### src/rtl/tdp_ram_pkg.sv
// Shared constants for the true dual-port RAM: read-during-write modes
// and the init FSM state encoding.
package tdp_ram_pkg;

    localparam int RD_FIRST = 0;
    localparam int WR_FIRST = 1;

    localparam int STATE_W = 1;
    localparam logic [STATE_W-1:0] IDLE = 1'b0;
    localparam logic [STATE_W-1:0] INIT = 1'b1;

endpackage

### src/rtl/tdp_ram_init_ctrl.sv
// Init FSM: after reset, sweeps a write address across every word once,
// holding busy high for exactly DEPTH cycles.
module tdp_ram_init_ctrl
    import tdp_ram_pkg::*;
#(
    parameter int ADDR_W      = 3,
    parameter int INIT_ON_RST = 1
) (
    input  logic              clk,
    input  logic              rst,
    output logic              busy,
    output logic              init_we,
    output logic [ADDR_W-1:0] init_addr
);

    logic [STATE_W-1:0] state_reg, state_next;
    logic [ADDR_W-1:0]  cnt_reg, cnt_next;

    always_comb begin
        state_next = state_reg;
        cnt_next   = cnt_reg;
        if (state_reg == INIT) begin
            cnt_next = cnt_reg + 1'b1;
            // Last word written on this edge; busy drops together with it.
            if (cnt_reg == {ADDR_W{1'b1}}) begin
                state_next = IDLE;
            end
        end
    end

    always_ff @(posedge clk) begin
        if (rst) begin
            state_reg <= (INIT_ON_RST != 0) ? INIT : IDLE;
            cnt_reg   <= '0;
        end else begin
            state_reg <= state_next;
            cnt_reg   <= cnt_next;
        end
    end

    assign busy      = (state_reg == INIT);
    assign init_we   = busy;
    assign init_addr = cnt_reg;

endmodule

### src/rtl/param_tdp_ram.sv
// Single-clock true dual-port RAM with selectable same-port read-during-write
// behaviour, port-A-wins write arbitration and an optional reset-time clear.
module param_tdp_ram
    import tdp_ram_pkg::*;
#(
    parameter int                DATA_W      = 8,
    parameter int                ADDR_W      = 3,
    parameter int                WRITE_MODE  = 0,
    parameter int                INIT_ON_RST = 1,
    parameter logic [DATA_W-1:0] INIT_VAL    = '0
) (
    input  logic              clk,
    input  logic              rst,
    output logic              busy,
    input  logic              a_en,
    input  logic              a_we,
    input  logic [ADDR_W-1:0] a_addr,
    input  logic [DATA_W-1:0] a_din,
    output logic [DATA_W-1:0] a_dout,
    output logic              a_valid,
    input  logic              b_en,
    input  logic              b_we,
    input  logic [ADDR_W-1:0] b_addr,
    input  logic [DATA_W-1:0] b_din,
    output logic [DATA_W-1:0] b_dout,
    output logic              b_valid,
    output logic              collision
);

    localparam int DEPTH = 2 ** ADDR_W;

    logic [DATA_W-1:0] mem [DEPTH];

    logic              init_we;
    logic [ADDR_W-1:0] init_addr;

    logic [1:0]        port_en;
    logic [1:0]        port_we;
    logic [1:0]        port_req;
    logic [ADDR_W-1:0] port_addr [2];
    logic [DATA_W-1:0] port_din  [2];

    logic              wr_a_en;
    logic [ADDR_W-1:0] wr_a_addr;
    logic [DATA_W-1:0] wr_a_data;
    logic              wr_b_en;
    logic              collision_reg;

    tdp_ram_init_ctrl #(
        .ADDR_W      (ADDR_W),
        .INIT_ON_RST (INIT_ON_RST)
    ) u_init_ctrl (
        .clk       (clk),
        .rst       (rst),
        .busy      (busy),
        .init_we   (init_we),
        .init_addr (init_addr)
    );

    assign port_en      = {b_en, a_en};
    assign port_we      = {b_we, a_we};
    assign port_addr[0] = a_addr;
    assign port_addr[1] = b_addr;
    assign port_din[0]  = a_din;
    assign port_din[1]  = b_din;
    assign port_req     = port_en & {2{~busy}};

    // The init sweep borrows port A's write path while busy.
    assign wr_a_en   = busy ? init_we   : (port_req[0] & port_we[0]);
    assign wr_a_addr = busy ? init_addr : port_addr[0];
    assign wr_a_data = busy ? INIT_VAL  : port_din[0];
    assign wr_b_en   = port_req[1] & port_we[1];

    // Port A is written last so it wins a same-address write/write.
    always_ff @(posedge clk) begin
        if (!rst) begin
            if (wr_b_en) begin
                mem[port_addr[1]] <= port_din[1];
            end
            if (wr_a_en) begin
                mem[wr_a_addr] <= wr_a_data;
            end
        end
    end

    for (genvar gi = 0; gi < 2; gi++) begin : g_port
        logic [DATA_W-1:0] dout_reg;
        logic              valid_reg;

        always_ff @(posedge clk) begin
            if (rst) begin
                dout_reg  <= '0;
                valid_reg <= 1'b0;
            end else begin
                valid_reg <= port_req[gi];
                if (port_req[gi]) begin
                    if (port_we[gi] && (WRITE_MODE == WR_FIRST)) begin
                        dout_reg <= port_din[gi];
                    end else begin
                        dout_reg <= mem[port_addr[gi]];
                    end
                end
            end
        end
    end

    always_ff @(posedge clk) begin
        if (rst) begin
            collision_reg <= 1'b0;
        end else begin
            collision_reg <= port_req[0] & port_req[1] & port_we[0] & port_we[1]
                             & (port_addr[0] == port_addr[1]);
        end
    end

    assign a_dout    = g_port[0].dout_reg;
    assign a_valid   = g_port[0].valid_reg;
    assign b_dout    = g_port[1].dout_reg;
    assign b_valid   = g_port[1].valid_reg;
    assign collision = collision_reg;

endmodule

### config.mk
export PLATFORM = ihp-sg13g2
export DESIGN_NAME = param_tdp_ram
export DESIGN_NICKNAME = d
export VERILOG_FILES = /design/src/rtl/tdp_ram_pkg.sv /design/src/rtl/tdp_ram_init_ctrl.sv /design/src/rtl/param_tdp_ram.sv
export SDC_FILE = /design/constraint.sdc
export NUM_CORES = 1
export LEC_CHECK = 0
export BUFFER_PORTS_ARGS = -buffer_cell sg13g2_buf_1
export CAP_MARGIN = 20
export CELL_PAD_IN_SITES_DETAIL_PLACEMENT = 2
export CELL_PAD_IN_SITES_GLOBAL_PLACEMENT = 2
export CORE_MARGIN = 20
export CORE_UTILIZATION = 35
export CTS_CLUSTER_SIZE = 7
export DETAILED_ROUTE_END_ITERATION = 10
export GPL_TIMING_DRIVEN = 0
export PLACE_DENSITY = 0.81
export SKIP_CTS_REPAIR_TIMING = 1
export SKIP_LAST_GASP = 1
export SLEW_MARGIN = 30
export SYNTH_ARGS = -nofsm -noshare
export SYNTH_HDL_FRONTEND = slang
export SYNTH_HIERARCHICAL = 1
export SYNTH_SLANG_ARGS = --single-unit
### constraint.sdc
create_clock -name clk -period 1.5 [get_ports clk]
set_clock_uncertainty 0.15 [all_clocks]
set_input_delay 0.3 -clock clk [delete_from_list [all_inputs] [get_ports clk]]
set_output_delay 0.3 -clock clk [all_outputs]
set_load 0.01 [all_outputs]
### ihp-sg13g2_excerpts/config.mk
# From ihp-sg13g2/config.mk (excerpt)
# The design's config.mk overrides what is set with ?=.
export DONT_USE_CELLS += \
sg13g2_lgcp_1 \
sg13g2_sighold \
sg13g2_slgcp_1 \
sg13g2_dfrbp_2
export MIN_ROUTING_LAYER    ?= Metal2
export MAX_ROUTING_LAYER    ?= Metal5
### ihp-sg13g2_excerpts/tech.lef
# From ihp-sg13g2/lef/sg13g2_tech.lef (excerpt)
LAYER Metal2
  TYPE ROUTING ;
  DIRECTION VERTICAL ;
  PITCH 0.48 ;
  WIDTH 0.20 ;
END Metal2
LAYER Metal3
  TYPE ROUTING ;
  DIRECTION HORIZONTAL ;
  PITCH 0.42 ;
  WIDTH 0.20 ;
END Metal3
LAYER Metal4
  TYPE ROUTING ;
  DIRECTION VERTICAL ;
  PITCH 0.48 ;
  WIDTH 0.20 ;
END Metal4
LAYER Metal5
  TYPE ROUTING ;
  DIRECTION HORIZONTAL ;
  PITCH 0.42 ;
  WIDTH 0.20 ;
END Metal5
# From ihp-sg13g2/lef/sg13g2_stdcell.lef (excerpt)
SITE CoreSite
  CLASS CORE ;
  SIZE 0.48 BY 3.78 ;
END CoreSite
### ihp-sg13g2_excerpts/setRC.tcl
# From ihp-sg13g2/setRC.tcl (excerpt)
# kohm/um and pF/um, for estimates until the routed wires are extracted.
set_layer_rc -layer Metal2 -resistance 2.53519E-03 -capacitance 1.69121E-04
set_layer_rc -layer Metal3 -resistance 1.54329E-03 -capacitance 1.82832E-04
set_layer_rc -layer Metal4 -resistance 6.31424E-04 -capacitance 1.66454E-04
set_layer_rc -layer Metal5 -resistance 6.84051E-04 -capacitance 8.57431E-05
set_wire_rc -signal -resistance 2.07259E-03 -capacitance 1.73072E-04
set_wire_rc -clock -resistance 2.48603E-03 -capacitance 1.44812E-04
### ihp-sg13g2_excerpts/cells.lib
/* Parts of the Liberty data used for synthesis and timing (excerpt, values as in the source).
   Cells: for some kinds of gate, the type with the most instances after synthesis (run 1). Some
   cells of the worst setup path after synthesis (run 1) are included. Delay tables are given for
   some arcs of that path, cut to the rows and columns near its slews and loads. Where several
   tables fit an arc's edges, the slowest sets its delay; tables that set no delay on this path are
   left out. Further tables are examples, with their first few index points only. Other cells,
   attributes and tables are omitted. */
/* ihp-sg13g2/lib/sg13g2_stdcell_typ_1p20V_25C.lib */
library (sg13g2_stdcell_typ_1p20V_25C) {
  delay_model : table_lookup;
  capacitive_load_unit (1,pf);
  leakage_power_unit : "1pW";
  time_unit : "1ns";
  voltage_unit : "1V";
  nom_temperature : 25;
  nom_voltage : 1.2;
  operating_conditions (sg13g2_stdcell_typ_1p20V_25C) {
    process : 1;
    temperature : 25;
    voltage : 1.2;
  }
  power_lut_template (POWER_7x7ds1) {
    variable_1 : input_transition_time;
    variable_2 : total_output_net_capacitance;
  }
  lu_table_template (TIMING_DELAY_7x7ds1) {
    variable_1 : input_net_transition;
    variable_2 : total_output_net_capacitance;
  }
  power_lut_template (passive_POWER_7x1ds1) {
    variable_1 : input_transition_time;
  }
  cell (sg13g2_buf_1) {
    area : 7.2576;
    cell_leakage_power : 110.317;
    pin (X) {
      direction : "output";
      function : "A";
      max_capacitance : 0.3;
    }
    pin (A) {
      direction : "input";
      capacitance : 0.00226339;
    }
  }
  cell (sg13g2_buf_2) {
    area : 9.072;
    pin (X) {
      direction : "output";
      function : "A";
      max_capacitance : 0.6;
      timing () {
        related_pin : "A";
        timing_sense : positive_unate;
        timing_type : combinational;
        cell_fall (TIMING_DELAY_7x7ds1) {
          index_1 ("0.0186, 0.0966");
          index_2 ("0.001, 0.0468");
          values ( \
            "0.0610477, 0.122568", \
            "0.0973287, 0.160149" \
          );
        }
      }
    }
    pin (A) {
      direction : "input";
      capacitance : 0.00261926;
    }
  }
  cell (sg13g2_dfrbpq_1) {
    area : 48.9888;
    cell_leakage_power : 510.516;
    pin (Q) {
      direction : "output";
      function : "IQ";
      max_capacitance : 0.3;
      timing () {
        related_pin : "CLK";
        timing_sense : non_unate;
        timing_type : rising_edge;
        cell_fall (TIMING_DELAY_7x7ds1) {
          index_1 ("0.0186, 0.0966");
          index_2 ("0.0234, 0.039");
          values ( \
            "0.209118, 0.243731", \
            "0.246853, 0.281603" \
          );
        }
      }
    }
    pin (CLK) {
      direction : "input";
      capacitance : 0.00276968;
      internal_power () {
        rise_power (passive_POWER_7x1ds1) {
          index_1 ("0.0186, 0.0966");
          values ( \
            "0.0110468, 0.0106605" \
          );
        }
      }
    }
    pin (D) {
      direction : "input";
      capacitance : 0.00141962;
    }
    pin (RESET_B) {
      direction : "input";
      capacitance : 0.00508666;
    }
    ff (IQ,IQN) {
      clear : "RESET_B'";
      clocked_on : "CLK";
      next_state : "D";
    }
  }
  cell (sg13g2_mux2_1) {
    area : 18.144;
    cell_leakage_power : 246.339;
    pin (X) {
      direction : "output";
      function : "(!S*A0)+(S*A1)";
      max_capacitance : 0.3;
      timing () {
        related_pin : "A1";
        timing_sense : positive_unate;
        timing_type : combinational;
        cell_fall (TIMING_DELAY_7x7ds1) {
          index_1 ("0.0186, 0.0966, 0.174");
          index_2 ("0.001, 0.0234");
          values ( \
            "0.0969935, 0.171768", \
            "0.128675, 0.204437", \
            "0.152699, 0.230586" \
          );
        }
      }
      timing () {
        related_pin : "S";
        timing_sense : negative_unate;
        timing_type : combinational;
        when : "(A0 * !A1)";
        cell_fall (TIMING_DELAY_7x7ds1) {
          index_1 ("0.0186, 0.0966");
          index_2 ("0.001, 0.0234, 0.039");
          values ( \
            "0.138607, 0.204684, 0.240811", \
            "0.171992, 0.237997, 0.274246" \
          );
        }
      }
      internal_power () {
        related_pin : "S";
        rise_power (POWER_7x7ds1) {
          index_1 ("0.0186, 0.0966");
          index_2 ("0.001, 0.0234");
          values ( \
            "0.00907677, 0.00945737", \
            "0.00898543, 0.00934673" \
          );
        }
      }
    }
    pin (A0) {
      direction : "input";
      capacitance : 0.00278055;
    }
    pin (A1) {
      direction : "input";
      capacitance : 0.00288461;
    }
    pin (S) {
      direction : "input";
      capacitance : 0.00505031;
    }
  }
  cell (sg13g2_nand2b_1) {
    area : 9.072;
    pin (Y) {
      direction : "output";
      function : "!(!A_N*B)";
      max_capacitance : 0.3;
      timing () {
        related_pin : "A_N";
        timing_sense : positive_unate;
        timing_type : combinational;
        cell_fall (TIMING_DELAY_7x7ds1) {
          index_1 ("0.0186, 0.0966");
          index_2 ("0.001, 0.0234");
          values ( \
            "0.0626503, 0.158686", \
            "0.0948581, 0.191487" \
          );
        }
      }
    }
    pin (A_N) {
      direction : "input";
      capacitance : 0.00224218;
    }
    pin (B) {
      direction : "input";
      capacitance : 0.00302537;
    }
  }
  cell (sg13g2_nor2_1) {
    area : 7.2576;
    cell_leakage_power : 82.9235;
    pin (Y) {
      direction : "output";
      function : "!(A+B)";
      max_capacitance : 0.3;
    }
    pin (A) {
      direction : "input";
      capacitance : 0.00304068;
    }
    pin (B) {
      direction : "input";
      capacitance : 0.00291906;
    }
  }
  cell (sg13g2_nor4_1) {
    area : 10.8864;
    pin (Y) {
      direction : "output";
      function : "!(A+B+C+D)";
      max_capacitance : 0.3;
      timing () {
        related_pin : "B";
        timing_sense : negative_unate;
        timing_type : combinational;
        cell_rise (TIMING_DELAY_7x7ds1) {
          index_1 ("0.0186, 0.0966, 0.174");
          index_2 ("0.001, 0.0234");
          values ( \
            "0.110973, 0.377816", \
            "0.136035, 0.404107", \
            "0.152795, 0.425111" \
          );
        }
      }
    }
    pin (A) {
      direction : "input";
      capacitance : 0.00298675;
    }
    pin (B) {
      direction : "input";
      capacitance : 0.003003;
    }
    pin (C) {
      direction : "input";
      capacitance : 0.00297233;
    }
    pin (D) {
      direction : "input";
      capacitance : 0.00283259;
    }
  }
}
* Word-level counts from Yosys, hierarchy flattened *
Memory sizes are Yosys's and may differ from the RTL's. A register that Yosys moved wholly into a read port is not among the register bits.
Index checks and enable logic that the tools add are counted.

word-level totals
  bits of input ports = 28
  memory bits (writable) = 64
  output and inout bits = 20
  word-level logic and storage cells = 28
  memories = 1
  register bits = 7

memories
  memory  depth  width  read ports  clocked after Yosys merged registers in  wr ports  line                 text
  mem     8      8      2           2                                        2         param_tdp_ram.sv:32  logic [DATA_W-1:0] mem [DEPTH];

cells by class
  eq/ne operators = 2
  muxes and demuxes = 11
  bitwise gates (word level) = 8
  $add $sub $neg = 1

operators by type and width
  kind                   count
  $mux W1                9
  $mux W8                1
  $and A1 B1 Y1          6
  $add A3 B1 Y3 const B  1
  $eq A3 B3 Y1           1
  $eq A3 B3 Y1 const B   1
  $mux W3                1
  $and A2 B2 Y2          1
  $not A1 Y1             1

* Logic depth before layout (Yosys ltp) *
Gate-level depths: netlist (run 1).

  depth after elaboration = 7
  gate-level depth with buffers = 8
  mapped depth without buffers = 4

* Cells and area by module *
The synthesis (run 1) kept the hierarchy.

modules (own cells, without submodules)
  module             seq. area each (sq um)  instances  cells each  area each (sq um)
  param_tdp_ram      4066.1                  1          468         9434.5
  tdp_ram_init_ctrl  196.0                   1          16          313.9

* Worst setup path before layout (run 1) *
No wires, ideal clock.

  path type = reg-to-reg
  start = reg u_init_ctrl.state_reg (netlist: u_init_ctrl/busy)
  end = mem mem[2][0]
  setup time = 0.122 ns
  stages on the path, launching flop included = 9
  data required time = 1.228 ns
  data arrival time = 1.159 ns
  period minus slack after synthesis = 1.431 ns
  path slack = 0.069 ns
  buffers on the path = 4
  path through = dfrbpq_1 > buf_4 > nand2b_1 > buf_2 > buf_4 > nor4_1 > buf_2 > mux2_1 > mux2_1

RTL lines
  item                    line                     text
  from (decl)             tdp_ram_init_ctrl.sv:16  logic [STATE_W-1:0] state_reg, state_next;
  from (signal assigned)  tdp_ram_init_ctrl.sv:33  state_reg <= (INIT_ON_RST != 0) ? INIT : IDLE;
  from (signal assigned)  tdp_ram_init_ctrl.sv:36  state_reg <= state_next;
  to (decl)               param_tdp_ram.sv:32

* Use of the excerpt's cells after synthesis (run 1) *
cells by type
  cell type         count  total area (sq um)
  mux2_1            147    2667.2
  dfrbpq_1          87     4262.0
  buf_1             32     232.2
  nor2_1            26     188.7
  buf_2             19     172.4
  nand2b_1          9      81.6
  nor4_1            7      76.2
  other types (20)  157    2068.1
  total             484    9748.4

* Cell delays on the worst setup path before layout (run 1) *
No wires, ideal clock.

start of the path
  path type = reg-to-reg
  clock arrival at the launching flip-flop = 0.0000 ns

arcs
  cell type  timing arc  transitions   input transition (ns)  fanout  load (pF)  cell delay (ns)  arrival at the output (ns)
  dfrbpq_1   CLK to Q    rise to fall  0.0000                 7       0.0293     0.2133           0.2133
  buf_4      A to X      fall to fall  0.0963                 6       0.0149     0.1095           0.3228
  nand2b_1   A_N to Y    fall to fall  0.0290                 1       0.0026     0.0737           0.3965
  buf_2      A to X      fall to fall  0.0313                 6       0.0186     0.0907           0.4872
  buf_4      A to X      fall to fall  0.0415                 10      0.0280     0.0922           0.5794
  nor4_1     B to Y      fall to rise  0.0366                 1       0.0027     0.1366           0.7160
  buf_2      A to X      rise to rise  0.1156                 8       0.0408     0.1616           0.8776
  mux2_1     S to X      rise to fall  0.0936                 1       0.0028     0.1761           1.0537
  mux2_1     A1 to X     fall to fall  0.0361                 1       0.0014     0.1055           1.1593

at the end point
  data arrival time = 1.1593 ns
  data required time = 1.2280 ns
  path slack = 0.0687 ns

==> results of run 1 <==
-- layout by cell type, fill, tap and decap left out, types with 5 or more instances in the layout --
cell	synthesis	routed
nor3_1	9	9
nor2b_1	18	15
o21ai_1	20	20
a221oi_1	12	12
nand3_1	5	5
inv_1	5	12
buf_16	0	20
nand2b_1	9	8
buf_8	0	15
buf_1	32	79
buf_2	19	24
mux2_1	147	147
dfrbpq_1	87	86
a21o_1	9	9
nor4_2	0	5
nand2_1	10	8
tiehi	2	87
a21oi_1	13	12
nor2_1	26	23
buf_4	7	9
a22oi_1	9	9
mux4_1	16	16
nand3b_1	6	6
-- worst reg2reg max path, delay by kind of cell (launching register included) --
family / cells / stage delay (ns)
flip-flops: 1 / 0.21
buffers and inverters: 5 / 0.54
multiplexers: 2 / 0.32
AND/OR/NAND/NOR: 2 / 0.22
-- layer usage --
layer   vias up  global-route usage, %  part of all wire, %  wire (µm)
Metal4        4                  0.567                  4.1       1150
Metal5        -                      0                 0.20         57
Metal3      117                   12.9                   41      11500
Metal1     2114                      -                    -          -
Metal2     2147                   21.0                   55      15200
-- logic make-up (layout without fill, tap and decap cells) --
| group | Yosys count | after routing | share of synthesized area, % |
|---|---|---|---|
| DFF | 87 | 87 | 43.7 |
| other | 2 | 87 | 0.149 |
| AOI/OAI and AO/OA | 63 | 63 | 7.03 |
| buffers and inverters | 63 | 161 | 5.47 |
| and+or+nand+nor | 100 | 100 | 9.12 |
| xor gates and xnor gates | 6 | 6 | 0.893 |
| muxes | 163 | 163 | 33.6 |
-- path summary, 6_finish.rpt --
| check | start | endpoint | slack (ns) |
|---|---|---|---|
| setup reg to reg | u_init_ctrl/busy$_SDFF_PP1_ | mem[1][1]$_DFFE_PP_ | -0.06 |
| hold reg to reg | a_dout[7]$_SDFFE_PP0P_ | a_dout[7]$_SDFFE_PP0P_ | 0.19 |
| setup / recovery | u_init_ctrl/busy$_SDFF_PP1_ | mem[1][1]$_DFFE_PP_ | -0.06 |
| hold / removal | rst | u_init_ctrl/init_addr[2]$_SDFFE_PP0P_ | 0.05 |
-- through the flow --
| step | total power (W) | TNS [ns] | cells | setup slack, ns |
|---|---|---|---|---|
| finish | 0.00645 | -0.0849 | 667 | -0.0594 |
| global route | 0.00663 | -3.33 | 667 | -0.127 |
| CTS | 0.00642 | -28.88 | 647 | -0.762 |
| detailed placement | 0.00401 | -35.53 | 621 | -0.728 |
| global placement | 0.00398 | -17.51 | 603 | -0.337 |
| floorplan | 0.00385 | 0 | 569 | 0.0687 |
-- report_power, final --
group | internal (W) | switching, W
combinational | 0.000337 | 0.000283
clock | 0.00161 | 0.000790
sequential | 0.00333 | 0.0000858
-- area by class of cell --
class	count	area (µm²)	area share (%)
clock buffer	17	749	6.15
multi-input combinational	332	5030	41.3
clock inverter	9	49.0	0.402
timing repair buffer	73	708	5.80
tie	87	631	5.18
sequential	87	4260	35.0
inverter	5	30.8	0.253
buffer	57	726	5.95
==> results.sh, run 1 <==
export IMPL_fin_crit_ns=1.56
export IMPL_clock_root_buffer="buf_8"
export IMPL_critical_path_peak_fanout=8
export IMPL_grt_util_all_layers_pct=8.38
export IMPL_utilization_pct=45.0
export IMPL_whs_ns=0.0488
export IMPL_irDropWorstVdd_mv=10.9
export IMPL_nWellTaps=0
export IMPL_yosysMostFrequentCell="mux2_1"
export IMPL_synth_top_area_cell="dfrbpq_1"
export IMPL_largest_register_ffs=64
export IMPL_synth_area_per_cell_um2=20.1
export IMPL_fin_area_um2=12200
export IMPL_fp_dieH_um=207
export IMPL_drv_cap=0
export IMPL_setup_viol=6
export IMPL_p_per_area_nw_per_um2=529
export IMPL_die_area_um2=42800
export IMPL_synthDistinctLibCells=27
export IMPL_fillerInstances=1676
export IMPL_numCtsBuffers=17
export IMPL_worst_r2r_path_depth=9
export IMPL_crit_chain="buf_8, buf_1, nor2b_2, buf_2, buf_8, nand4_1, buf_8, mux2_1, mux2_1"
export IMPL_finalHoldViolations=0
export IMPL_worst_path_buf_inv=5
export IMPL_synth_seq_cells=87
export IMPL_diodes=0
export IMPL_layout_drive_gt1_share_pct=12.9
export IMPL_fin_crit_sh_pct=104
export IMPL_largest_register="mem"
export IMPL_grt_pass1_wl_mm=38.4
export IMPL_hold_class="input pin to flip-flop"
export IMPL_clockBufferDepth=2
export IMPL_ios=48
export IMPL_antenna_found_initial=0
export IMPL_worstSkewPairLatency_ns=0.30
export IMPL_route_detailed_drc=0
export IMPL_status="finished with violations"
export IMPL_slew_headroom_pct=90.1
export IMPL_viasPerCell=6.57
export IMPL_start_util_pct=36.0
export IMPL_grt_setup_unrepaired="yes"
export IMPL_synth_area_um2=9750
export IMPL_synth_top_area_share_pct=43.7
export IMPL_htreeDepth=4
export IMPL_io_buffers=34
export IMPL_critPathArrivalTime_ns=1.59
export IMPL_drv_slew=0
export IMPL_cpPeakStageDelay_ns=0.21
export IMPL_critPathCaptureType="flip-flop"
export IMPL_synth_top_flop_cell="dfrbpq_1"
export IMPL_drv_fanout=1
export IMPL_overflow=0
export IMPL_cp_start_kind="flip-flop"
export IMPL_area_growth_pct=25.1
export IMPL_die_w_um=207
export IMPL_yosys_top_cells_count="147 x mux2_1, 87 x dfrbpq_1, 32 x buf_1"
export IMPL_dp_hpwl_mm=18.8
export IMPL_drt_initial_drc_count=225
export IMPL_syn_inst=484
export IMPL_yosys_warnings=4
export IMPL_path_delay_family="buffers and inverters"
export IMPL_finalWorstSetupSlack_ns=-0.0594
export IMPL_crit_path_top_delay_cell="dfrbpq_2"
export IMPL_grt_pass1_vias=4600
export IMPL_gp_routability_congestion=0.477
export IMPL_rows=43
export IMPL_crit_path_frequent_cell="buf_8"
export IMPL_grt_start_max_net_pins=17
export IMPL_num_vias=4382
export IMPL_cts_sinks=87
export IMPL_crit_required_ns=1.53
export IMPL_hold_path_depth=2
export IMPL_wirelength_mm=28.0
export IMPL_violations="fanout limit, setup timing"
export IMPL_cts_tree="built"
export IMPL_nets=688
export IMPL_path_depth=9
export IMPL_postPlaceCellArea_um2=10700
export IMPL_yosysSeqAreaShare_pct=43.7
export IMPL_post_drt_wl_per_cell_um=41.9
export IMPL_synthTopCellsByArea="dfrbpq_1 44%, mux2_1 27%, mux4_1 6.3%"
export IMPL_power_leakage_nw=999
export IMPL_path_clk_slew_ns=0.03
export IMPL_ant_nets=0
export IMPL_worstSetupPathType="flip-flop to flip-flop"
export IMPL_firstDrtPassIters=4
export IMPL_timing_fmax_ghz=0.641
export IMPL_tightest_slew_ns=0.248
export IMPL_core_area_um2=27100
Power figures use the tool's default switching activity.
==> run 2, diff against run 1 <==
CORE_UTILIZATION = 39   (was 35)
PLACE_DENSITY = 0.88   (was 0.81)
==> run 2 against run 1 <==
Clock power grew 2%. Sequential share of layout area decreased by 0.26 points. Via count up 11%. Fmax shrank 4.9%. Final area increased by 0.76%. Cell count up 0.15%. The flow still finishes with violations (fanout limit, setup timing). Worst hold slack improved by 0.0057 ns. Setup slack lost 0.081 ns. Flip-flop and latch count unchanged. Critical path depth decreased by 2. Non-clock buffer count is 1 higher.
==> results.sh, run 2 (synthesized netlist as in run 1, its figures left out) <==
export IMPL_status="finished with violations"
export IMPL_violations="fanout limit, setup timing"
export IMPL_regArea_um2=4260
export IMPL_fillerInstances=1457
export IMPL_fin_crit_ns=1.64
export IMPL_worstSkewPairLatency_ns=0.31
export IMPL_drv_slew=0
export IMPL_grt_start_max_net_pins=17
export IMPL_drv_fanout=1
export IMPL_area_growth_pct=26.0
export IMPL_layout_drive_gt1_share_pct=13.0
export IMPL_overflow=0
export IMPL_r2r_start="u_init_ctrl/busy$_SDFF_PP1_"
export IMPL_antenna_found_initial=0
export IMPL_fin_crit_sh_pct=109
export IMPL_fin_area_um2=12300
export IMPL_clock_root_buffer="buf_8"
export IMPL_critPathArrivalTime_ns=1.66
export IMPL_viasPerCell=7.31
export IMPL_finalPower_w=0.00652
export IMPL_ios=48
export IMPL_worstSetupPathType="flip-flop to flip-flop"
export IMPL_start_util_pct=39.8
export IMPL_p_per_area_nw_per_um2=531
export IMPL_drv_cap=0
export IMPL_irDropWorstVdd_mv=11.3
export IMPL_setup_viol=58
export IMPL_utilization_pct=50.2
export IMPL_slew_headroom_pct=89.6
export IMPL_diodes=0
export IMPL_grt_setup_unrepaired="yes"
export IMPL_critical_path_peak_fanout=8
export IMPL_cp_start_kind="flip-flop"
export IMPL_power_leakage_nw=837
export IMPL_crit_required_ns=1.52
export IMPL_whs_endpoint="u_init_ctrl/init_addr[0]$_SDFFE_PP0P_"
export IMPL_wirelength_mm=31.7
export IMPL_worst_r2r_path_depth=7
export IMPL_multi_input_area_um2=5050
export IMPL_clockBufferDepth=2
export IMPL_finalHoldViolations=0
export IMPL_num_vias=4882
export IMPL_die_w_um=198
export IMPL_dp_cells=621
export IMPL_final_common_cell="mux2_1"
export IMPL_path_clk_slew_ns=0.03
export IMPL_cts_sinks=87
export IMPL_largest_register="mem"
export IMPL_io_buffers=34
export IMPL_dp_hpwl_mm=18.6
export IMPL_largest_register_ffs=64
export IMPL_grt_util_all_layers_pct=9.21
export IMPL_grt_pass1_wl_mm=38.6
export IMPL_r2r_slack_ns=-0.14
export IMPL_grt_pass1_vias=4587
export IMPL_hold_path_depth=2
export IMPL_die_area_um2=39200
export IMPL_post_drt_wl_per_cell_um=47.4
export IMPL_nWellTaps=0
export IMPL_whs_ns=0.0546
export IMPL_gp_routability_congestion=0.479
export IMPL_core_area_um2=24500
export IMPL_finalWorstSetupSlack_ns=-0.140
export IMPL_postPlaceCellArea_um2=10700
export IMPL_r2r_end="mem[5][1]$_DFFE_PP_"
export IMPL_numCtsBuffers=17
export IMPL_htreeDepth=4
export IMPL_fp_dieH_um=198
export IMPL_tightest_slew_ns=0.260
export IMPL_route_detailed_drc=0
export IMPL_hp_start="rst"
export IMPL_firstDrtPassIters=4
export IMPL_final_cell_mix="147 x mux2_1, 87 x tiehi, 86 x dfrbpq_1"
export IMPL_rows=41
export IMPL_hold_class="input pin to flip-flop"
export IMPL_ant_nets=0
export IMPL_critPathCaptureType="flip-flop"
export IMPL_timing_fmax_ghz=0.610
export IMPL_nets=689
export IMPL_cts_tree="built"
export IMPL_drt_initial_drc_count=370
export IMPL_layout_cells_non_filler=668
[run 2: changes by cell type in the layout (fill, tap and decap cells not counted), moves of 2 or more]
cell	previous run	this run
buf_4	9	7
buf_8	15	18
nor4_1	2	0
nor4_2	5	7
[run 2: metrics by stage]
step | setup slack [ns] | setup TNS [ns]
final | -0.140 | -2.22
after global routing | -0.188 | -6.80
after CTS | -0.910 | -31.02
after detailed placement | -0.790 | -35.28
after global placement | -0.295 | -16.78
after floorplan | 0.0687 | 0
[run 2: worst max path at each step]
stage,from,end,cells after the start
2_1_floorplan,u_init_ctrl/busy$_SDFF_PP1_,mem[2][0]$_DFFE_PP_,8
3_3_place_gp,b_addr[1],mem[1][3]$_DFFE_PP_,7
3_5_place_dp,u_init_ctrl/busy$_SDFF_PP1_,mem[0][6]$_DFFE_PP_,9
4_1_cts,u_init_ctrl/busy$_SDFF_PP1_,mem[0][4]$_DFFE_PP_,9
5_1_grt,u_init_ctrl/busy$_SDFF_PP1_,mem[5][1]$_DFFE_PP_,7
6_report,u_init_ctrl/busy$_SDFF_PP1_,mem[5][1]$_DFFE_PP_,7
[run 2: report_power, final]
part,total (W),internal (W),switching (W)
Sequential,0.00343,0.00333,0.0000983
Clock,0.00244,0.00162,0.000819
Combinational,0.000654,0.000338,0.000316
[run 2: metal layers]
metal | part of all wire, % | vias to the layer above | wire length [µm] | track usage (%)
Metal2 | 53 | 2473 | 16700 | 24.6
Metal3 | 39 | 280 | 12400 | 13.2
Metal1 | - | 2122 | - | -
Metal4 | 8.1 | 7 | 2560 | 0.456
Metal5 | 0.18 | - | 57 | 0
[run 2: area by class of cell]
class	count	share of cell area [%]
buffer	57	6.25
clock buffer	17	6.10
clock inverter	9	0.399
inverter	5	0.251
multi-input combinational	332	41.1
sequential	87	34.7
tie	87	5.14
timing repair buffer	74	6.06
[run 2: critical path, stage by stage, from the launching register on]
cell and delay [ns]:
dfrbpq_2 0.21, buf_8 0.09, nand2b_1 0.13, buf_8 0.12, nor4_2 0.20, buf_4 0.23
mux2_1 0.21, mux2_1 0.16
